This design was run with a modified .lib file in place of the original IHP SG13G2 PDK's. Gate delays, capacitances and power were changed (see the excerpt below), so these are not the results of the original IHP SG13G2. The PDK's .lef, .gds and wire RC files are unchanged.

**config.mk**
```make
export PLATFORM = ihp-sg13g2
export DESIGN_NAME = multi_freq_generator_flat
export DESIGN_NICKNAME = d
export VERILOG_FILES = /design/src/rtl/multi_freq_generator_if.sv /design/src/rtl/multi_freq_generator.sv /design/src/flat_wrapper.sv
export SDC_FILE = /design/constraint.sdc
export NUM_CORES = 1
export LEC_CHECK = 0
export BUFFER_PORTS_ARGS = -buffer_cell sg13g2_buf_1
export CAP_MARGIN = 20
export CORE_UTILIZATION = 56
export DETAILED_ROUTE_END_ITERATION = 8
export GPL_TIMING_DRIVEN = 0
export LIB_FILES = /design/modified/sg13g2_stdcell_typ_1p20V_25C.lib
export PLACE_DENSITY = 0.75
export REMOVE_ABC_BUFFERS = 1
export SKIP_LAST_GASP = 1
export SLEW_MARGIN = 15
export SYNTH_ARGS = -nofsm -noshare
export SYNTH_HDL_FRONTEND = slang
export SYNTH_SLANG_ARGS = --single-unit
export TNS_END_PERCENT = 50
```
**constraint.sdc**
```tcl
create_clock -name sys_clk -period 1.92 [get_ports sys_clk]
set_input_delay 0.192 -clock sys_clk [delete_from_list [all_inputs] [get_ports sys_clk]]
set_output_delay 0.192 -clock sys_clk [all_outputs]
set_load 0.005 [all_outputs]
```
**src/rtl/multi_freq_generator_if.sv**
```systemverilog
// Bus bundle for multi_freq_generator: configuration, control strobes and
// per-channel outputs. The master drives configuration/control and the
// generator (slave) drives the waveform and status outputs.
interface multi_freq_generator_if #(
    parameter int NUM_CH  = 4,
    parameter int CNT_W   = 16,
    parameter int BURST_W = 8
);
    localparam int CH_W = (NUM_CH > 1) ? $clog2(NUM_CH) : 1;

    logic               cfg_we;
    logic [CH_W-1:0]    cfg_ch;
    logic [CNT_W-1:0]   cfg_period;
    logic [CNT_W-1:0]   cfg_high;
    logic [BURST_W-1:0] cfg_burst;
    logic [NUM_CH-1:0]  start;
    logic [NUM_CH-1:0]  stop;
    logic               sync;
    logic [NUM_CH-1:0]  out_clk;
    logic [NUM_CH-1:0]  out_pulse;
    logic [NUM_CH-1:0]  busy;
    logic [NUM_CH-1:0]  done;

    modport master (
        output cfg_we, cfg_ch, cfg_period, cfg_high, cfg_burst, start, stop, sync,
        input  out_clk, out_pulse, busy, done
    );

    modport slave (
        input  cfg_we, cfg_ch, cfg_period, cfg_high, cfg_burst, start, stop, sync,
        output out_clk, out_pulse, busy, done
    );
endinterface

```
**src/rtl/multi_freq_generator.sv**
```systemverilog
// Multi-channel programmable square-wave / pulse generator.
// Each channel has a shadow configuration (written any time) and an active
// configuration that is only refreshed on start and on every period wrap, so
// a reconfiguration never shortens or stretches the period in progress.
// A global sync strobe restarts the phase of every running channel.
module multi_freq_generator #(
    parameter int NUM_CH  = 4,
    parameter int CNT_W   = 16,
    parameter int BURST_W = 8
) (
    input  logic                  sys_clk,
    input  logic                  reset,
    multi_freq_generator_if.slave bus
);
    localparam int CH_W = (NUM_CH > 1) ? $clog2(NUM_CH) : 1;

    typedef enum logic {
        ST_IDLE = 1'b0,
        ST_RUN  = 1'b1
    } state_t;

    for (genvar gi = 0; gi < NUM_CH; gi++) begin : g_ch
        logic [CNT_W-1:0]   shadow_period_reg;
        logic [CNT_W-1:0]   shadow_high_reg;
        logic [BURST_W-1:0] shadow_burst_reg;
        logic [CNT_W-1:0]   period_reg;
        logic [CNT_W-1:0]   high_reg;
        logic [CNT_W-1:0]   counter_reg;
        logic [BURST_W-1:0] remaining_reg;
        state_t             state_reg;
        logic               out_clk_reg;
        logic               out_pulse_reg;
        logic               done_reg;
        logic [CNT_W-1:0]   period_eff;
        logic               wrap;

        // Periods below 2 are clamped when loaded so the active period is
        // always >= 2 and period_reg-1 can never underflow.
        assign period_eff = (shadow_period_reg < CNT_W'(2)) ? CNT_W'(2) : shadow_period_reg;
        assign wrap       = (counter_reg == period_reg - CNT_W'(1));

        // Shadow configuration: writes addressed to other (or nonexistent) channels are ignored.
        always_ff @(posedge sys_clk) begin
            if (reset) begin
                shadow_period_reg <= CNT_W'(2);
                shadow_high_reg   <= CNT_W'(1);
                shadow_burst_reg  <= '0;
            end else if (bus.cfg_we && (bus.cfg_ch == CH_W'(gi))) begin
                shadow_period_reg <= bus.cfg_period;
                shadow_high_reg   <= bus.cfg_high;
                shadow_burst_reg  <= bus.cfg_burst;
            end
        end

        // Channel FSM: counting, reload on wrap, burst accounting, registered outputs.
        always_ff @(posedge sys_clk) begin
            if (reset) begin
                state_reg     <= ST_IDLE;
                counter_reg   <= '0;
                period_reg    <= CNT_W'(2);
                high_reg      <= CNT_W'(1);
                remaining_reg <= '0;
                out_clk_reg   <= 1'b0;
                out_pulse_reg <= 1'b0;
                done_reg      <= 1'b0;
            end else begin
                // Outputs trail the counter by one cycle and drop to 0 once IDLE.
                out_clk_reg   <= (state_reg == ST_RUN) && (counter_reg < high_reg);
                out_pulse_reg <= (state_reg == ST_RUN) && (counter_reg == '0);
                done_reg      <= 1'b0;
                case (state_reg)
                    ST_IDLE: begin
                        counter_reg <= '0;
                        if (bus.start[gi] && !bus.stop[gi]) begin
                            state_reg     <= ST_RUN;
                            period_reg    <= period_eff;
                            high_reg      <= shadow_high_reg;
                            remaining_reg <= shadow_burst_reg;
                        end
                    end
                    ST_RUN: begin
                        if (bus.stop[gi]) begin
                            // Abort: no done pulse.
                            state_reg   <= ST_IDLE;
                            counter_reg <= '0;
                        end else if (wrap) begin
                            counter_reg <= '0;
                            period_reg  <= period_eff;
                            high_reg    <= shadow_high_reg;
                            if (remaining_reg != '0) begin
                                remaining_reg <= remaining_reg - BURST_W'(1);
                                if (remaining_reg == BURST_W'(1)) begin
                                    state_reg <= ST_IDLE;
                                    done_reg  <= 1'b1;
                                end
                            end
                        end else if (bus.sync) begin
                            // Phase restart only; configuration and burst count untouched.
                            counter_reg <= '0;
                        end else begin
                            counter_reg <= counter_reg + CNT_W'(1);
                        end
                    end
                    default: begin
                        state_reg   <= ST_IDLE;
                        counter_reg <= '0;
                    end
                endcase
            end
        end

        assign bus.out_clk[gi]   = out_clk_reg;
        assign bus.out_pulse[gi] = out_pulse_reg;
        assign bus.busy[gi]      = (state_reg == ST_RUN);
        assign bus.done[gi]      = done_reg;
    end
endmodule

```
**src/flat_wrapper.sv**
```systemverilog
// flat-port wrapper written by rule: the top's interface ports become plain ports
module multi_freq_generator_flat 
#(
    parameter int NUM_CH  = 4,
    parameter int CNT_W   = 16,
    parameter int BURST_W = 8
)
  (sys_clk, reset, bus_cfg_we, bus_cfg_ch, bus_cfg_period, bus_cfg_high, bus_cfg_burst, bus_start, bus_stop, bus_sync, bus_out_clk, bus_out_pulse, bus_busy, bus_done);
  multi_freq_generator_if #(.NUM_CH(NUM_CH), .CNT_W(CNT_W), .BURST_W(BURST_W)) bus_i ();
  input  logic sys_clk;
  input  logic reset;
  input wire logic [$bits(bus_i.cfg_we)-1:0] bus_cfg_we;
  input wire logic [$bits(bus_i.cfg_ch)-1:0] bus_cfg_ch;
  input wire logic [$bits(bus_i.cfg_period)-1:0] bus_cfg_period;
  input wire logic [$bits(bus_i.cfg_high)-1:0] bus_cfg_high;
  input wire logic [$bits(bus_i.cfg_burst)-1:0] bus_cfg_burst;
  input wire logic [$bits(bus_i.start)-1:0] bus_start;
  input wire logic [$bits(bus_i.stop)-1:0] bus_stop;
  input wire logic [$bits(bus_i.sync)-1:0] bus_sync;
  output wire logic [$bits(bus_i.out_clk)-1:0] bus_out_clk;
  output wire logic [$bits(bus_i.out_pulse)-1:0] bus_out_pulse;
  output wire logic [$bits(bus_i.busy)-1:0] bus_busy;
  output wire logic [$bits(bus_i.done)-1:0] bus_done;
  assign bus_i.cfg_we = bus_cfg_we;
  assign bus_i.cfg_ch = bus_cfg_ch;
  assign bus_i.cfg_period = bus_cfg_period;
  assign bus_i.cfg_high = bus_cfg_high;
  assign bus_i.cfg_burst = bus_cfg_burst;
  assign bus_i.start = bus_start;
  assign bus_i.stop = bus_stop;
  assign bus_i.sync = bus_sync;
  assign bus_out_clk = bus_i.out_clk;
  assign bus_out_pulse = bus_i.out_pulse;
  assign bus_busy = bus_i.busy;
  assign bus_done = bus_i.done;
  multi_freq_generator #(.NUM_CH(NUM_CH), .CNT_W(CNT_W), .BURST_W(BURST_W)) u_core (.sys_clk(sys_clk), .reset(reset), .bus(bus_i));
endmodule
```
**ihp-sg13g2_excerpts/config.mk**
```make
# From ihp-sg13g2/config.mk (excerpt)
# The design's config.mk overrides what is set with ?=.
export DONT_USE_CELLS += \
sg13g2_lgcp_1 \
sg13g2_sighold \
sg13g2_slgcp_1 \
sg13g2_dfrbp_2
export CORE_MARGIN ?= 17.5
export PLACE_DENSITY ?= 0.65
export MIN_ROUTING_LAYER    ?= Metal2
export MAX_ROUTING_LAYER    ?= Metal5
```
**ihp-sg13g2_excerpts/tech.lef**
```lef
# From ihp-sg13g2/lef/sg13g2_tech.lef (excerpt)
LAYER Metal1
  TYPE ROUTING ;
  DIRECTION HORIZONTAL ;
  PITCH 0.42 ;
  WIDTH 0.16 ;
END Metal1
LAYER Metal2
  TYPE ROUTING ;
  DIRECTION VERTICAL ;
  PITCH 0.48 ;
  WIDTH 0.20 ;
END Metal2
LAYER Metal3
  TYPE ROUTING ;
  DIRECTION HORIZONTAL ;
  PITCH 0.42 ;
  WIDTH 0.20 ;
END Metal3
LAYER Metal4
  TYPE ROUTING ;
  DIRECTION VERTICAL ;
  PITCH 0.48 ;
  WIDTH 0.20 ;
END Metal4
LAYER Metal5
  TYPE ROUTING ;
  DIRECTION HORIZONTAL ;
  PITCH 0.42 ;
  WIDTH 0.20 ;
END Metal5
# From ihp-sg13g2/lef/sg13g2_stdcell.lef (excerpt)
SITE CoreSite
  CLASS CORE ;
  SIZE 0.48 BY 3.78 ;
END CoreSite
```
**ihp-sg13g2_excerpts/setRC.tcl**
```tcl
# From ihp-sg13g2/setRC.tcl (excerpt)
# Resistance in kohm and capacitance in pF, per um of wire. Final timing uses extracted values instead.
set_layer_rc -layer Metal2 -resistance 2.53519E-03 -capacitance 1.69121E-04
set_layer_rc -layer Metal3 -resistance 1.54329E-03 -capacitance 1.82832E-04
set_layer_rc -layer Metal4 -resistance 6.31424E-04 -capacitance 1.66454E-04
set_layer_rc -layer Metal5 -resistance 6.84051E-04 -capacitance 8.57431E-05
set_wire_rc -signal -resistance 2.07259E-03 -capacitance 1.73072E-04
set_wire_rc -clock -resistance 2.48603E-03 -capacitance 1.44812E-04
```
**ihp-sg13g2_excerpts/modified/cells.lib**
```liberty
/* modified .lib: these are not the original PDK's values */
/* Excerpt of the modified library that the flow read. Cells: for some kinds of gate, the type with
   the most total area after synthesis (run 1). It also covers part of the worst setup path after
   synthesis (run 1). Some of that path's arcs have their delay table, with only the index points
   near the path's slews and loads. Where several tables fit an arc's edges, the slowest sets its
   delay; tables that set no delay on this path are left out. The other tables are samples, cut to
   their first index points. Other cells, attributes and tables are omitted. */
/* /design/modified/sg13g2_stdcell_typ_1p20V_25C.lib (modified) */
library (sg13g2_stdcell_typ_1p20V_25C) {
  delay_model : table_lookup;
  capacitive_load_unit (1,pf);
  leakage_power_unit : "1pW";
  time_unit : "1ns";
  voltage_unit : "1V";
  nom_voltage : 1.2;
  power_lut_template (POWER_7x7ds1) {
    variable_1 : input_transition_time;
    variable_2 : total_output_net_capacitance;
  }
  lu_table_template (TIMING_DELAY_7x7ds1) {
    variable_1 : input_net_transition;
    variable_2 : total_output_net_capacitance;
  }
  power_lut_template (passive_POWER_7x1ds1) {
    variable_1 : input_transition_time;
  }
  cell (sg13g2_a21oi_1) {
    area : 9.072;
    cell_leakage_power : 242.691;
    pin (Y) {
      direction : "output";
      function : "!((A1*A2)+B1)";
      max_capacitance : 0.3;
      timing () {
        related_pin : "A1";
        timing_sense : negative_unate;
        timing_type : combinational;
        cell_rise (TIMING_DELAY_7x7ds1) {
          index_1 ("0.0186, 0.0966, 0.174");
          index_2 ("0.001, 0.0234");
          values ( \
            "0.0408119, 0.155472", \
            "0.0632036, 0.183711", \
            "0.0754608, 0.207453" \
          );
        }
      }
      internal_power () {
        related_pin : "B1";
        rise_power (POWER_7x7ds1) {
          index_1 ("0.0186, 0.0966");
          index_2 ("0.001, 0.0234");
          values ( \
            "0.00209454, 0.00251245", \
            "0.00203902, 0.00228001" \
          );
        }
      }
    }
    pin (A1) {
      direction : "input";
      capacitance : 0.00328517;
    }
    pin (A2) {
      direction : "input";
      capacitance : 0.00332394;
    }
    pin (B1) {
      direction : "input";
      capacitance : 0.00313734;
    }
  }
  cell (sg13g2_and2_1) {
    area : 9.072;
    cell_leakage_power : 174.765;
    pin (X) {
      direction : "output";
      function : "(A*B)";
      max_capacitance : 0.3;
      timing () {
        related_pin : "B";
        timing_sense : positive_unate;
        timing_type : combinational;
        cell_fall (TIMING_DELAY_7x7ds1) {
          index_1 ("0.0186, 0.0966");
          index_2 ("0.001, 0.0234");
          values ( \
            "0.0577581, 0.110887", \
            "0.0915239, 0.145716" \
          );
        }
      }
    }
    pin (A) {
      direction : "input";
      capacitance : 0.00315277;
    }
    pin (B) {
      direction : "input";
      capacitance : 0.00314479;
    }
  }
  cell (sg13g2_buf_1) {
    area : 7.2576;
    cell_leakage_power : 225.047;
    pin (X) {
      direction : "output";
      function : "A";
      max_capacitance : 0.3;
    }
    pin (A) {
      direction : "input";
      capacitance : 0.00248973;
    }
  }
  cell (sg13g2_buf_4) {
    area : 14.5152;
    pin (X) {
      direction : "output";
      function : "A";
      max_capacitance : 1.2;
      timing () {
        related_pin : "A";
        timing_sense : positive_unate;
        timing_type : combinational;
        cell_fall (TIMING_DELAY_7x7ds1) {
          index_1 ("0.0186, 0.0966, 0.174");
          index_2 ("0.001, 0.0936");
          values ( \
            "0.0743091, 0.150709", \
            "0.118816, 0.196415", \
            "0.148185, 0.228267" \
          );
        }
      }
    }
    pin (A) {
      direction : "input";
      capacitance : 0.00407237;
    }
  }
  cell (sg13g2_dfrbpq_1) {
    area : 48.9888;
    cell_leakage_power : 959.77;
    pin (Q) {
      direction : "output";
      function : "IQ";
      max_capacitance : 0.3;
      timing () {
        related_pin : "CLK";
        timing_sense : non_unate;
        timing_type : rising_edge;
        cell_fall (TIMING_DELAY_7x7ds1) {
          index_1 ("0.0186, 0.0966");
          index_2 ("0.001, 0.0234");
          values ( \
            "0.148114, 0.200753", \
            "0.184218, 0.236979" \
          );
        }
      }
    }
    pin (CLK) {
      direction : "input";
      capacitance : 0.00326822;
      internal_power () {
        rise_power (passive_POWER_7x1ds1) {
          index_1 ("0.0186, 0.0966, 0.174");
          values ( \
            "0.00762229, 0.00735574, 0.00737396" \
          );
        }
      }
    }
    pin (D) {
      direction : "input";
      capacitance : 0.00167515;
    }
    pin (RESET_B) {
      direction : "input";
      capacitance : 0.00600226;
    }
    ff (IQ,IQN) {
      clear : "RESET_B'";
      clocked_on : "CLK";
      next_state : "D";
    }
  }
  cell (sg13g2_inv_1) {
    area : 5.4432;
    cell_leakage_power : 97.655;
    pin (Y) {
      direction : "output";
      function : "!(A)";
      max_capacitance : 0.3;
      timing () {
        related_pin : "A";
        timing_sense : negative_unate;
        timing_type : combinational;
        cell_rise (TIMING_DELAY_7x7ds1) {
          index_1 ("0.0186, 0.0966, 0.174");
          index_2 ("0.001, 0.0234, 0.039");
          values ( \
            "0.0187139, 0.0772562, 0.116605", \
            "0.0362484, 0.115915, 0.156831", \
            "0.045008, 0.146537, 0.192226" \
          );
        }
      }
    }
    pin (A) {
      direction : "input";
      capacitance : 0.00407178;
    }
  }
  cell (sg13g2_mux2_1) {
    area : 18.144;
    cell_leakage_power : 418.776;
    pin (X) {
      direction : "output";
      function : "(!S*A0)+(S*A1)";
      max_capacitance : 0.3;
      timing () {
        related_pin : "S";
        timing_sense : negative_unate;
        timing_type : combinational;
        when : "(A0 * !A1)";
        cell_fall (TIMING_DELAY_7x7ds1) {
          index_1 ("0.0186, 0.0966");
          index_2 ("0.001, 0.0234");
          values ( \
            "0.164942, 0.243574", \
            "0.20467, 0.283216" \
          );
        }
      }
    }
    pin (A0) {
      direction : "input";
      capacitance : 0.00305861;
    }
    pin (A1) {
      direction : "input";
      capacitance : 0.00317307;
    }
    pin (S) {
      direction : "input";
      capacitance : 0.00555534;
    }
  }
  cell (sg13g2_nand2_1) {
    area : 7.2576;
    cell_leakage_power : 90.1826;
    pin (Y) {
      direction : "output";
      function : "!(A*B)";
      max_capacitance : 0.3;
      internal_power () {
        related_pin : "B";
        rise_power (POWER_7x7ds1) {
          index_1 ("0.0186, 0.0966, 0.174");
          index_2 ("0.001, 0.0234");
          values ( \
            "0.00130434, 0.001403", \
            "0.00120234, 0.00131197", \
            "0.00128013, 0.00127074" \
          );
        }
      }
    }
    pin (A) {
      direction : "input";
      capacitance : 0.0031168;
    }
    pin (B) {
      direction : "input";
      capacitance : 0.00321637;
    }
  }
  cell (sg13g2_nand4_1) {
    area : 10.8864;
    pin (Y) {
      direction : "output";
      function : "!(A*B*C*D)";
      max_capacitance : 0.3;
      timing () {
        related_pin : "B";
        timing_sense : negative_unate;
        timing_type : combinational;
        cell_fall (TIMING_DELAY_7x7ds1) {
          index_1 ("0.0186, 0.0966");
          index_2 ("0.001, 0.0234, 0.039");
          values ( \
            "0.0911657, 0.318973, 0.475561", \
            "0.124294, 0.359968, 0.517324" \
          );
        }
      }
    }
    pin (A) {
      direction : "input";
      capacitance : 0.00310071;
    }
    pin (B) {
      direction : "input";
      capacitance : 0.00325117;
    }
    pin (C) {
      direction : "input";
      capacitance : 0.0032714;
    }
    pin (D) {
      direction : "input";
      capacitance : 0.00323929;
    }
  }
  cell (sg13g2_nor2_1) {
    area : 7.2576;
    cell_leakage_power : 92.8743;
    pin (Y) {
      direction : "output";
      function : "!(A+B)";
      max_capacitance : 0.3;
    }
    pin (A) {
      direction : "input";
      capacitance : 0.00334475;
    }
    pin (B) {
      direction : "input";
      capacitance : 0.00321097;
    }
  }
  cell (sg13g2_nor4_2) {
    area : 21.7728;
    pin (Y) {
      direction : "output";
      function : "!(A+B+C+D)";
      max_capacitance : 0.6;
      timing () {
        related_pin : "D";
        timing_sense : negative_unate;
        timing_type : combinational;
        cell_rise (TIMING_DELAY_7x7ds1) {
          index_1 ("0.0186, 0.0966");
          index_2 ("0.001, 0.0468, 0.078");
          values ( \
            "0.0504354, 0.27533, 0.424946", \
            "0.0700951, 0.29608, 0.446274" \
          );
        }
      }
    }
    pin (A) {
      direction : "input";
      capacitance : 0.00633477;
    }
    pin (B) {
      direction : "input";
      capacitance : 0.00628888;
    }
    pin (C) {
      direction : "input";
      capacitance : 0.00623927;
    }
    pin (D) {
      direction : "input";
      capacitance : 0.00608737;
    }
  }
  cell (sg13g2_o21ai_1) {
    area : 9.072;
    cell_leakage_power : 138.038;
    pin (Y) {
      direction : "output";
      function : "!((A1+A2)*B1)";
      max_capacitance : 0.3;
      timing () {
        related_pin : "A1";
        timing_sense : negative_unate;
        timing_type : combinational;
        cell_rise (TIMING_DELAY_7x7ds1) {
          index_1 ("0.0186, 0.0966, 0.174");
          index_2 ("0.001, 0.0234");
          values ( \
            "0.0501311, 0.16772", \
            "0.0715112, 0.192024", \
            "0.085413, 0.212824" \
          );
        }
      }
    }
    pin (A1) {
      direction : "input";
      capacitance : 0.00394471;
    }
    pin (A2) {
      direction : "input";
      capacitance : 0.0039085;
    }
    pin (B1) {
      direction : "input";
      capacitance : 0.00375527;
    }
  }
  cell (sg13g2_or4_1) {
    area : 14.5152;
    cell_leakage_power : 142.725;
    pin (X) {
      direction : "output";
      function : "(A+B+C+D)";
      max_capacitance : 0.3;
      timing () {
        related_pin : "A";
        timing_sense : positive_unate;
        timing_type : combinational;
        cell_rise (TIMING_DELAY_7x7ds1) {
          index_1 ("0.0186, 0.0966");
          index_2 ("0.001, 0.0234");
          values ( \
            "0.060795, 0.123472", \
            "0.099567, 0.162106" \
          );
        }
      }
    }
    pin (A) {
      direction : "input";
      capacitance : 0.00245846;
    }
    pin (B) {
      direction : "input";
      capacitance : 0.00237229;
    }
    pin (C) {
      direction : "input";
      capacitance : 0.00234117;
    }
    pin (D) {
      direction : "input";
      capacitance : 0.00226318;
    }
  }
  cell (sg13g2_tiehi) {
    area : 7.2576;
    cell_leakage_power : 79.5506;
    pin (L_HI) {
      direction : "output";
      function : "1";
    }
  }
  cell (sg13g2_xnor2_1) {
    area : 14.5152;
    cell_leakage_power : 272.674;
    pin (Y) {
      direction : "output";
      function : "!(A^B)";
      max_capacitance : 0.3;
      timing () {
        related_pin : "A";
        timing_sense : positive_unate;
        timing_type : combinational;
        when : "B";
        cell_rise (TIMING_DELAY_7x7ds1) {
          index_1 ("0.0186, 0.0966");
          index_2 ("0.001, 0.0234, 0.039");
          values ( \
            "0.0700078, 0.135267, 0.176796", \
            "0.0997536, 0.165958, 0.207691" \
          );
        }
      }
    }
    pin (A) {
      direction : "input";
      capacitance : 0.00584666;
    }
    pin (B) {
      direction : "input";
      capacitance : 0.00529184;
    }
  }
}
```
(results with the modified .lib)
After elaboration in Yosys (flattened, before gate mapping):

Index checks and enable logic that the tools add are counted.

* add/sub/neg operators: 12
* order comparisons: 8
* eq/ne operators: 27
* mux-type cells: 100
* bitwise operators: 12
* reduce and logical (&&, ||, !) cells: 41

Operators with widths (count)
* $mux 16: 40
* $pmux 16 s2: 12
* $mux 8: 16
* $add 16x1->16 const B: 4
* $eq 16x16->1: 4
* $logic_not 16->1: 4
* $lt 16x16->1: 4
* $lt 16x2->1 const B: 4
* $pmux 8 s2: 4
* $sub 16x1->16 const B: 4
* $eq 8x1->1 const B: 4
* $reduce_bool 8->1: 4
* $sub 8x1->8 const B: 4
* $mux 1: 24
* $ne 2x2->1 const B: 12
* $reduce_or 5->1: 4
* $logic_and 1x1->1: 16
* $reduce_and 4->1: 4
* $not 1->1: 12
* $reduce_and 3->1: 4
* $ne 2x1->1 const B: 4
* $pmux 1 s2: 4
* $eq 2x2->1 const B: 2
* $logic_not 1->1: 4
* 2 further kinds: 2

* register bits after elaboration: 400
* input bits: 54
* output and inout port bits: 16
* word-level logic and storage cells: 244

Logic depth before layout (Yosys ltp):

Gate-level depths: netlist (run 1).

* depth after elaboration: 6
* gate-level depth with buffers: 15
* depth with buffers taken out: 8

Least setup slack after synthesis (run 1):

Ideal clock, no wire load.

* path type: register to register
* start: register u_core.g_ch[0].period_reg[0]
* end: register u_core.g_ch[0].high_reg[13]
* setup time: 113 ps
* arrival time: 1847 ps
* required time: 1807 ps
* setup slack: -40 ps
* cell stages (with the launch flop): 15
* buffers on the path: 6
* clock period less this slack: 1960 ps
* path through: dfrbpq_1 buf_4 nor4_2 buf_8 nand4_1 buf_4 nor4_2 xnor2_1 nand4_1 buf_4 o21ai_1 buf_8 buf_8 mux2_1 and2_1

* cells in the longest elaborated chain, start to end: 4

RTL lines
* start, declared: line multi_freq_generator.sv:26 `logic [CNT_W-1:0] period_reg;`
* start signal, assigned: line multi_freq_generator.sv:76 `period_reg <= period_eff;`
* start signal, assigned: line multi_freq_generator.sv:88 `period_reg <= period_eff;`
* $sub 16x1->16: line multi_freq_generator.sv:40 `assign wrap = (counter_reg == period_reg - CNT_W'(1));`
* $eq 16x16->1: line multi_freq_generator.sv:40
* $ne 2x2->1 (no source line)
* $reduce_and 3->1 (no source line)
* end signal, assigned: line multi_freq_generator.sv:77 `high_reg <= shadow_high_reg;`
* end signal, assigned: line multi_freq_generator.sv:89 `high_reg <= shadow_high_reg;`
* end, declared: line multi_freq_generator.sv:27 `logic [CNT_W-1:0] high_reg;`

Every way passes these cells.
A chain may end at the register's enable or synchronous reset.

Worst setup path in the final report (run 1):

* start: register u_core.g_ch[0].period_reg[3]
* end: register u_core.g_ch[0].high_reg[11]

Same word-level chain as after synthesis.

Cells and area after synthesis (run 1), for the excerpt's cell types:

Cells by type
* dfrbpq_1: count 400, area of all instances 19595.5 um^2
* nand2_1: count 453, area of all instances 3287.7 um^2
* a21oi_1: count 235, area of all instances 2131.9 um^2
* mux2_1: count 116, area of all instances 2104.7 um^2
* buf_1: count 202, area of all instances 1466.0 um^2
* and2_1: count 108, area of all instances 979.8 um^2
* nor2_1: count 131, area of all instances 950.7 um^2
* xnor2_1: count 62, area of all instances 899.9 um^2
* o21ai_1: count 76, area of all instances 689.5 um^2
* inv_1: count 76, area of all instances 413.7 um^2
* buf_4: count 26, area of all instances 377.4 um^2
* nand4_1: count 33, area of all instances 359.3 um^2
* or4_1: count 15, area of all instances 217.7 um^2
* nor4_2: count 9, area of all instances 196.0 um^2
* tiehi: count 1, area of all instances 7.3 um^2
* other types (23): count 638, area of all instances 7518.1 um^2
* all cells: count 2581, area of all instances 41195.2 um^2

Cell delays on the worst setup path before layout (run 1):

Ideal clock, no wire load.

* path type: register to register
* launch clock arrival: 0.0000 ns

Arc by arc
* dfrbpq_1: timing arc CLK->Q, edge in and out rise->fall, input transition 0.0000 ns, fanout 1, load capacitance 0.0039 pF, cell delay 0.1463 ns, arrival at the output 0.1463 ns
* buf_4: timing arc A->X, edge in and out fall->fall, input transition 0.0219 ns, fanout 5, load capacitance 0.0192 pF, cell delay 0.0912 ns, arrival at the output 0.2376 ns
* nor4_2: timing arc A->Y, edge in and out fall->rise, input transition 0.0354 ns, fanout 1, load capacitance 0.0096 pF, cell delay 0.1363 ns, arrival at the output 0.3738 ns
* buf_8: timing arc A->X, edge in and out rise->rise, input transition 0.1163 ns, fanout 10, load capacitance 0.0341 pF, cell delay 0.1347 ns, arrival at the output 0.5085 ns
* nand4_1: timing arc A->Y, edge in and out rise->fall, input transition 0.0412 ns, fanout 1, load capacitance 0.0039 pF, cell delay 0.1128 ns, arrival at the output 0.6214 ns
* buf_4: timing arc A->X, edge in and out fall->fall, input transition 0.1127 ns, fanout 6, load capacitance 0.0233 pF, cell delay 0.1437 ns, arrival at the output 0.7651 ns
* nor4_2: timing arc D->Y, edge in and out fall->rise, input transition 0.0424 ns, fanout 1, load capacitance 0.0059 pF, cell delay 0.0804 ns, arrival at the output 0.8455 ns
* xnor2_1: timing arc A->Y, edge in and out rise->rise, input transition 0.0938 ns, fanout 2, load capacitance 0.0067 pF, cell delay 0.1156 ns, arrival at the output 0.9611 ns
* nand4_1: timing arc B->Y, edge in and out rise->fall, input transition 0.0887 ns, fanout 1, load capacitance 0.0039 pF, cell delay 0.1513 ns, arrival at the output 1.1124 ns
* buf_4: timing arc A->X, edge in and out fall->fall, input transition 0.1137 ns, fanout 4, load capacitance 0.0148 pF, cell delay 0.1370 ns, arrival at the output 1.2494 ns
* o21ai_1: timing arc A1->Y, edge in and out fall->rise, input transition 0.0355 ns, fanout 1, load capacitance 0.0096 pF, cell delay 0.1000 ns, arrival at the output 1.3494 ns
* buf_8: timing arc A->X, edge in and out rise->rise, input transition 0.0984 ns, fanout 5, load capacitance 0.0629 pF, cell delay 0.1415 ns, arrival at the output 1.4909 ns
* buf_8: timing arc A->X, edge in and out rise->rise, input transition 0.0562 ns, fanout 10, load capacitance 0.0347 pF, cell delay 0.1040 ns, arrival at the output 1.5949 ns
* mux2_1: timing arc S->X, edge in and out rise->fall, input transition 0.0384 ns, fanout 1, load capacitance 0.0031 pF, cell delay 0.1823 ns, arrival at the output 1.7772 ns
* and2_1: timing arc B->X, edge in and out fall->fall, input transition 0.0425 ns, fanout 1, load capacitance 0.0017 pF, cell delay 0.0697 ns, arrival at the output 1.8469 ns

* arrival time: 1.8469 ns
* required time: 1.8072 ns
* setup slack: -0.0397 ns

(results with the modified .lib)
==> flow_summary.json, run 1 <==
{
  "gr-total-overflow": 0,
  "synth_cell_types": 38,
  "busiest_layer": "Metal2",
  "grt_pass1_vias": 18700,
  "cts.path.max_buffers": 3,
  "die_y_um": 306,
  "synth_top_area_frac": 0.476,
  "cts_tree": "built",
  "reg2regPathDepth": 13,
  "cp-start-kind": "register",
  "cp_data_arrival_time_ns": 2.46,
  "setup-violations-final": 65,
  "fillCellCount": 3432,
  "min_period_ns": 2.13,
  "multi_input_area_um2": 18700,
  "cts_buffers": 59,
  "drv_fanout": 0,
  "num_vias": 19200,
  "first_pass_iters": 5,
  "synth_xor_xnor_area_share": 0.0402,
  "syn_avg_cell_area_um2": 16.0,
  "grt_pass1_wl_mm": 133,
  "grtUsagemetal3": 0.180,
  "synth_comb_area_leader": "simple AND/OR/NAND/NOR gates",
  "rrSetupSlack_ns": -0.21,
  "drtIter0Drc": 1362,
  "status": "finished, violations left",
  "antenna_found_initial": 0,
  "drv_cap": 0,
  "htreeDepth": 3,
  "worstMarginPinSlew_ns": 0.455,
  "timing.rr.end": "u_core.g_ch[0].high_reg[11]",
  "wl_per_cell_um": 28.2,
  "min_to": "u_core.g_ch[1].state_reg",
  "hold_viol": 0,
  "cp.required_ns": 2.25,
  "boundaryPins": 70,
  "yosys.area.top_type": "dfrbpq_1",
  "end_kind": "register",
  "power.density_nw_per_um2": 324,
  "clk_pin_slew_ns": 0.03,
  "hp-start": "bus_start[1]",
  "synth-simple-area-share": 0.259,
  "metal4_usage": 0.00812,
  "grt_use_total": 0.120,
  "layout_setup_ws_ns": -0.209,
  "gp_congestion": 0.480,
  "cts_num_sinks": 400,
  "grt_max_degree": 9,
  "die-width_um": 306,
  "port_buffers": 69,
  "synthCells": 2581,
  "clk_latency_ns": 0.44,
  "ys_seq_area_frac": 0.476,
  "final.period_utilization": 1.11,
  "place_hpwl_mm": 65.4,
  "ys.flop_type": "dfrbpq_1",
  "critPathMaxFanout": 8,
  "rows": 71,
  "violations": "setup timing",
  "synthesis.area_um2": 41200,
  "hold_path.class": "input port to register",
  "synth_compound_gate_area_share": 0.0980,
  "fmax_mhz": 470,
  "ctsRootBufferMaster": "buf_8",
  "core_area_um2": 72700,
  "ant_nets": 0,
  "synth.area.top_cells": "dfrbpq_1 48%, nand2_1 8.0%, a21oi_1 5.2%, mux2_1 5.1%, buf_1 3.6%",
  "n_tap_cell": 0,
  "drc": 0,
  "finalMaxSlewViolations": 0,
  "layout-drive-gt1-share": 0.0989,
  "nets": 3196,
  "antenna_cells": 0,
  "yosys_warnings": 1,
  "p_leak_uw": 2.70,
  "start_util": 0.567,
  "synth-seq-cells": 400,
  "rsz0062_at_grt": "true",
  "via_per_inst": 6.11,
  "use_metal2": 0.304,
  "r2r-start": "u_core.g_ch[0].period_reg[3]",
  "max-vdd-ir-drop_mv": 16.0,
  "layout_common_cells": "445 x nand2_1, 400 x tiehi, 377 x dfrbpq_1",
  "max_slew_margin": 0.818,
  "areaGrowthSynthToFinish_pct": 17.6,
  "register_area_um2": 19600,
  "drt-total-wl_mm": 88.6,
  "layout_commonest_cell": "nand2_1",
  "synth_mux_area_frac": 0.0511,
  "fp.dieArea_um2": 93800,
  "hold_depth": 3,
  "fin_skew_ns": 0.00916,
  "fin_tns_setup_ns": -7.17,
  "critPathKind": "register to register",
  "total_power_uw": 15700
}
==> what timing repair did <==
action	CTS	global route
pin swaps	36	61
endpoints found under the setup margin	240	213
setup buffers	61	55
hold endpoints to repair	3	0
gates resized for setup	156	95
hold buffers	4	0
==> cell usage after synthesis (56+ instances only) <==
cell,instances
and2_1,108
xnor2_1,62
nand2b_1,65
nor3_1,56
nor2_1,131
a21oi_1,235
nor2b_1,79
inv_1,76
nand2_1,453
o21ai_1,76
nand3_1,68
mux2_1,116
dfrbpq_1,400
buf_1,202
==> stage by stage <==
stage	worst slack (ns)	instances	hold slack (ns)	area, um^2	utilization
2_1_floorplan	-1.19	2709	0.239	41400	-
4_1_cts	-0.145	3098	0.00557	47400	0.652
5_1_grt	-0.311	3146	0.0276	48400	0.667
3_5_place_dp	-1.53	2971	0.276	43300	0.596
6_report	-0.209	3146	0.0532	48400	0.667
3_3_place_gp	-9.58	2778	0.273	41900	0.576
==> logic make-up after synthesis <==
family | count (synthesis)
other | 1
muxes | 116
AOI/OAI and AO/OA | 402
buffers and inverters | 347
xor gates and xnor gates | 114
DFF | 400
and+or+nand+nor | 1201
==> power by group <==
part | total [uW] | switching [uW] | internal (uW)
Combinational | 1070 | 710 | 363
Clock | 6680 | 2720 | 3960
Sequential | 7970 | 81.4 | 7890
==> worst max-delay path by stage <==
stage / slack, ns / from / to / cells after the start
2_1_floorplan: -1.19 / u_core.g_ch[0].period_reg[2] / u_core.g_ch[0].high_reg[10] / 8
3_3_place_gp: -9.58 / reset / u_core.g_ch[2].out_clk_reg / 7
3_5_place_dp: -1.53 / reset / u_core.g_ch[2].out_clk_reg / 15
4_1_cts: -0.15 / u_core.g_ch[0].period_reg[3] / u_core.g_ch[0].high_reg[1] / 13
5_1_grt: -0.31 / u_core.g_ch[0].period_reg[2] / u_core.g_ch[0].remaining_reg[3] / 13
6_report: -0.21 / u_core.g_ch[0].period_reg[3] / u_core.g_ch[0].high_reg[11] / 13
==> routing by layer <==
metal,share of wire,wire length [um],vias up
Metal5,0.00033,29,-
Metal4,0.060,5310,4
Metal3,0.42,36800,772
Metal2,0.52,46400,8806
Metal1,-,-,9647
==> critical path: stages (launching register included) <==
cell	delay [ns]
dfrbpq_2	0.18
nor4_2	0.19
nand4_1	0.26
buf_1	0.15
nor4_2	0.08
xnor2_1	0.13
nand4_1	0.15
buf_2	0.16
o21ai_1	0.09
buf_2	0.13
buf_8	0.12
buf_16	0.11
mux2_1	0.19
and2_1	0.08
==> layout make-up <==
cell class              instances  area share
inverters                      76     0.00862
flip-flops and latches        400       0.405
multi-input cells            1833       0.387
repair buffers                372      0.0822
clock buffers                  65      0.0568
tie cells                     400      0.0599
No activity file was read; power rests on OpenSTA's default activity.
==> run 2: changes to the inputs <==
--- a/config.mk
+++ b/config.mk
@@ -5,13 +5,14 @@
 export SDC_FILE = /design/constraint.sdc
 export NUM_CORES = 1
 export LEC_CHECK = 0
+export ABC_AREA = 1
 export BUFFER_PORTS_ARGS = -buffer_cell sg13g2_buf_1
 export CAP_MARGIN = 20
 export CORE_UTILIZATION = 56
 export DETAILED_ROUTE_END_ITERATION = 8
 export GPL_TIMING_DRIVEN = 0
 export LIB_FILES = /design/modified/sg13g2_stdcell_typ_1p20V_25C.lib
-export PLACE_DENSITY = 0.75
+export PLACE_DENSITY = 0.76
 export REMOVE_ABC_BUFFERS = 1
 export SKIP_LAST_GASP = 1
 export SLEW_MARGIN = 15
(results with the modified .lib)
==> flow_summary.json, run 2 <==
{
  "drv_cap": 0,
  "status": "finished, violations left",
  "yosys.area.top_type": "dfrbpq_1",
  "max-vdd-ir-drop_mv": 9.07,
  "n_tap_cell": 0,
  "htreeDepth": 3,
  "final.period_utilization": 1.21,
  "synthCells": 2439,
  "drv_fanout": 0,
  "cts.path.max_buffers": 3,
  "power.density_nw_per_um2": 354,
  "first_pass_iters": 5,
  "setup-violations-final": 233,
  "grt_max_degree": 9,
  "clk_pin_slew_ns": 0.03,
  "drc": 0,
  "ant_nets": 0,
  "synth.area.top_cells": "dfrbpq_1 52%, o21ai_1 8.2%, a21oi_1 7.8%, nor2_1 5.9%, inv_1 4.5%",
  "boundaryPins": 70,
  "port_buffers": 69,
  "nets": 3148,
  "synth_cell_types": 35,
  "antenna_found_initial": 0,
  "rsz0062_at_grt": "true",
  "end_kind": "register",
  "cts_tree": "built",
  "layout_commonest_cell": "tiehi",
  "grt_pass1_vias": 17800,
  "gp_congestion": 0.483,
  "worstMarginPinSlew_ns": 0.415,
  "synth_top_area_frac": 0.516,
  "cp_data_arrival_time_ns": 2.64,
  "p_leak_uw": 2.39,
  "fin_skew_ns": 0.00827,
  "via_per_inst": 6.05,
  "fp.dieArea_um2": 87200,
  "antenna_cells": 0,
  "drt-total-wl_mm": 82.9,
  "cts_buffers": 59,
  "p_int_uw": 12600,
  "drtIter0Drc": 1313,
  "syn_avg_cell_area_um2": 15.6,
  "ctsRootBufferMaster": "buf_8",
  "max_slew_margin": 0.835,
  "start_util": 0.569,
  "min_period_ns": 2.33,
  "grt_pass1_wl_mm": 123,
  "finalMaxSlewViolations": 0,
  "hold_viol": 0,
  "cp-start-kind": "register",
  "layout-drive-gt1-share": 0.128,
  "wl_per_cell_um": 26.8,
  "synthesis.area_um2": 38000,
  "layout_common_cells": "400 x tiehi, 389 x dfrbpq_1, 343 x o21ai_1",
  "place_hpwl_mm": 59.0,
  "grt_use_total": 0.117,
  "areaGrowthSynthToFinish_pct": 23.2,
  "p_seq_frac": 0.501,
  "core_area_um2": 66700,
  "yosys_warnings": 1,
  "clock_power_share": 0.402,
  "die-width_um": 295,
  "gr-total-overflow": 0,
  "violations": "setup timing",
  "cp.required_ns": 2.24,
  "combPwrFrac": 0.097,
  "yosysMostFrequentCell": "dfrbpq_1",
  "die_y_um": 295,
  "synth_common_cells": "400 x dfrbpq_1, 343 x o21ai_1, 326 x a21oi_1, 313 x inv_1, 309 x nor2_1",
  "cts_num_sinks": 400,
  "ys.flop_type": "dfrbpq_1",
  "ys_seq_area_frac": 0.516,
  "p_sw_frac": 0.241,
  "clk_latency_ns": 0.44,
  "rows": 68,
  "layout_setup_ws_ns": -0.405,
  "hold_path.class": "input port to register",
  "critPathKind": "register to register",
  "total_power_uw": 16600,
  "place_ws_ns": -1.63,
  "fmax_mhz": 430,
  "critPathMaxFanout": 7,
  "synth-seq-cells": 400,
  "num_vias": 18700,
  "switching_power_uw": 3990
}
-- run 2: critical path, cell delays in order (launching register included) --
cell and delay [ns]:
dfrbpq_2 0.18, nor3_2 0.10, nand2_2 0.11, nor4_2 0.13
nand2_2 0.15, buf_1 0.14, nor3_2 0.12, xnor2_1 0.14
nor2b_2 0.12, o21ai_1 0.09, nor3_2 0.09, o21ai_1 0.09
nor3_2 0.09, nor2_2 0.07, buf_8 0.11, buf_16 0.09
buf_16 0.08, nor2_2 0.16, nor2_2 0.07, nor3_2 0.08
-- run 2: per-stage QoR --
step	instance area [um^2]	util	hold slack, ns	instances	TNS (ns)
detailed placement	40500	0.607	0.278	2903	-319.50
global placement	39100	0.586	0.271	2715	-1665.17
global route	46800	0.701	0.0310	3098	-86.57
finish	46800	0.701	0.0490	3098	-55.89
CTS	44900	0.672	0.0227	3048	-58.50
floorplan	38600	-	0.241	2646	-379.39
-- run 2: layout make-up --
type                       instances  area [um^2]
clock buffer                      65         2750
fill                            2961        20000
inverter                         316         1740
multi-input combinational       1530        15000
sequential                       400        19600
tie                              400         2900
timing repair buffer             387         4800
-- run 2: repair_timing --
item | in CTS | in global routing
hold buffers | 12 | 0
hold endpoints to repair | 27 | 0
resized for setup | 165 | 183
pin swaps | 49 | 79
setup buffers | 77 | 61
endpoints found under the setup margin | 381 | 251
-- run 2: cells by family (layout without fill, tap and decap cells) --
| logic type | Yosys count | in the layout | synth area share |
|---|---|---|---|
| flip-flops | 400 | 400 | 0.516 |
| buffers and inverters | 508 | 768 | 0.104 |
| XOR/XNOR | 63 | 63 | 0.0241 |
| AO/OA/AOI/OAI | 733 | 733 | 0.180 |
| other | 1 | 400 | 0.000191 |
| AND/OR/NAND/NOR | 734 | 734 | 0.176 |
-- run 2: path summary, 6_finish.rpt --
| check | start | endpoint | slack, ns | cells past startpoint |
|---|---|---|---|---|
| worst max-delay path | u_core.g_ch[2].period_reg[0] | u_core.g_ch[2].remaining_reg[4] | -0.41 | 19 |
| worst min register to register | u_core.g_ch[0].period_reg[15] | u_core.g_ch[0].period_reg[15] | 0.29 | 2 |
| worst max register to register | u_core.g_ch[2].period_reg[0] | u_core.g_ch[2].remaining_reg[4] | -0.41 | 19 |
| worst min-delay path | bus_cfg_burst[7] | u_core.g_ch[3].shadow_burst_reg[7] | 0.05 | 3 |
-- run 2: power by group through the flow --
| stage | sequential [uW] | combinational, uW | clock, uW |
|---|---|---|---|
| CTS | 8290 | 1400 | 6680 |
| finish | 8300 | 1600 | 6660 |
| global route | 8320 | 1770 | 6990 |
| detailed placement | 8360 | 1250 | 0 |
| global placement | 8350 | 1270 | 0 |
| floorplan | 8300 | 914 | 0 |
-- run 2: routing by layer --
layer / global-route usage / part of all wire / routed length (um)
Metal2: 0.296 / 0.51 / 42500
Metal4: 0.0165 / 0.080 / 6630
Metal3: 0.172 / 0.41 / 33800
Metal5: 0 / 0 / 0
==> run 3: changes to the inputs <==
--- a/config.mk
+++ b/config.mk
@@ -13,7 +13,6 @@
 export GPL_TIMING_DRIVEN = 0
 export LIB_FILES = /design/modified/sg13g2_stdcell_typ_1p20V_25C.lib
 export PLACE_DENSITY = 0.76
-export REMOVE_ABC_BUFFERS = 1
 export SKIP_LAST_GASP = 1
 export SLEW_MARGIN = 15
 export SYNTH_ARGS = -nofsm -noshare
(results with the modified .lib)
==> flow_summary.json, run 3 (synthesis gave the netlist of run 2 again) <==
{
  "core_area_um2": 66700,
  "grt_max_degree": 11,
  "antenna_cells": 0,
  "min_to": "u_core.g_ch[3].state_reg",
  "fin_skew_ns": 0.0101,
  "die_y_um": 295,
  "num_vias": 19100,
  "boundaryPins": 70,
  "clk_latency_ns": 0.44,
  "gr-total-overflow": 0,
  "status": "finished, violations left",
  "register_area_um2": 19600,
  "cts_tree": "built",
  "drtIter0Drc": 1465,
  "hold_viol": 0,
  "cp-start-kind": "register",
  "via_per_inst": 6.03,
  "hold_depth": 4,
  "critPathKind": "register to register",
  "fillCellCount": 3021,
  "cp.required_ns": 2.24,
  "hold_path.class": "input port to register",
  "fmax_mhz": 438,
  "first_pass_iters": 5,
  "rrSetupSlack_ns": -0.36,
  "grt_use_total": 0.128,
  "ant_nets": 0,
  "drc": 0,
  "cp_data_arrival_time_ns": 2.60,
  "grt_pass1_vias": 18500,
  "nets": 3224,
  "drt-total-wl_mm": 88.0,
  "setup-violations-final": 225,
  "cts.path.max_buffers": 3,
  "final_core_util": 0.718,
  "critPathMaxFanout": 8,
  "fin_hold_ws_ns": 0.0406,
  "layout-drive-gt1-share": 0.130,
  "finalMaxSlewViolations": 0,
  "p_leak_uw": 2.31,
  "total_power_uw": 16600,
  "max-vdd-ir-drop_mv": 7.10,
  "cts_buffers": 59,
  "clk_pin_slew_ns": 0.03,
  "fin_tns_setup_ns": -51.17,
  "r2r-start": "u_core.g_ch[2].period_reg[2]",
  "rows": 68,
  "n_tap_cell": 0,
  "final.period_utilization": 1.19,
  "min_period_ns": 2.28,
  "wl_per_cell_um": 27.7,
  "cts_num_sinks": 400,
  "fp.dieArea_um2": 87200,
  "hp-start": "bus_stop[3]",
  "max_slew_margin": 0.802,
  "ctsRootBufferMaster": "buf_8",
  "dp.cells": 3017,
  "violations": "setup timing",
  "layout_common_cells": "400 x tiehi, 389 x dfrbpq_1, 343 x o21ai_1",
  "gp_congestion": 0.471,
  "power.density_nw_per_um2": 347,
  "place_hpwl_mm": 64.8,
  "layout_setup_ws_ns": -0.362,
  "port_buffers": 68,
  "rsz0062_at_grt": "true",
  "areaGrowthSynthToFinish_pct": 26.2,
  "antenna_found_initial": 0,
  "grt_pass1_wl_mm": 132,
  "reg2regPathDepth": 18,
  "drv_cap": 0,
  "end_kind": "register",
  "start_util": 0.569,
  "die-width_um": 295,
  "multi_input_area_um2": 15100,
  "worstMarginPinSlew_ns": 0.497,
  "layout_commonest_cell": "tiehi",
  "timing.rr.end": "u_core.g_ch[2].period_reg[14]",
  "drv_fanout": 0,
  "final-instance-count-excl-fill": 3174,
  "htreeDepth": 3
}
## run 3: power by group
group / total, uW / switching [uW] / internal [uW]
sequential: 8290 / 207 / 8080
clock: 6660 / 2700 / 3960
combinational: 1700 / 1130 / 567
## run 3: layout make-up
class | instances | share of cell area
sequential | 400 | 0.409
multi-input combinational | 1530 | 0.315
timing repair buffer | 278 | 0.0690
tie | 400 | 0.0606
clock buffer | 65 | 0.0575
buffer | 185 | 0.0526
inverter | 316 | 0.0361
## run 3: worst max-delay path, stage by stage, from the launching register on
cell and delay (ns):
dfrbpq_2 0.19, nor3_2 0.10, nand2_2 0.13, nor4_2 0.13
nand2_2 0.13, nor4_2 0.15, nand2_2 0.13, buf_4 0.13
nor3_2 0.10, nor3_1 0.06, o21ai_1 0.12, buf_1 0.14
nor3_2 0.04, nor2_2 0.11, buf_16 0.15, buf_16 0.10
buf_16 0.08, o21ai_1 0.09, a21oi_1 0.08
## run 3: routing by layer
layer / track usage / vias up / routed length (um) / share of wire
Metal1: - / 9562 / - / -
Metal2: 0.317 / 8665 / 44100 / 0.50
Metal3: 0.193 / 892 / 36400 / 0.41
Metal4: 0.0143 / 8 / 7370 / 0.084
Metal5: 0 / - / 68 / 0.00077
## run 3: worst max path at each step
stage / cells after the start / start / end / slack (ns)
global placement: 5 / reset / u_core.g_ch[0].remaining_reg[5] / -0.45
finish: 18 / u_core.g_ch[2].period_reg[2] / u_core.g_ch[2].period_reg[14] / -0.36
global route: 19 / u_core.g_ch[2].period_reg[1] / u_core.g_ch[2].done_reg / -0.52
floorplan: 20 / u_core.g_ch[3].period_reg[0] / u_core.g_ch[3].remaining_reg[4] / -0.06
detailed placement: 17 / u_core.g_ch[0].period_reg[0] / u_core.g_ch[0].period_reg[6] / -1.02
CTS: 16 / u_core.g_ch[0].period_reg[0] / u_core.g_ch[0].period_reg[14] / -0.29
## run 3: repair_timing
action,in CTS,in global routing
setup endpoints to repair,232,232
hold buffers,7,0
pin swaps,79,73
endpoints found under the hold margin,11,0
resized for setup,201,91
setup buffers,73,27
## run 3: per-stage QoR
stage	area [um^2]	setup slack, ns
3_3_place_gp	41400	-0.445
4_1_cts	47100	-0.286
5_1_grt	47900	-0.517
2_1_floorplan	40900	-0.0579
6_report	47900	-0.362
3_5_place_dp	42200	-1.02
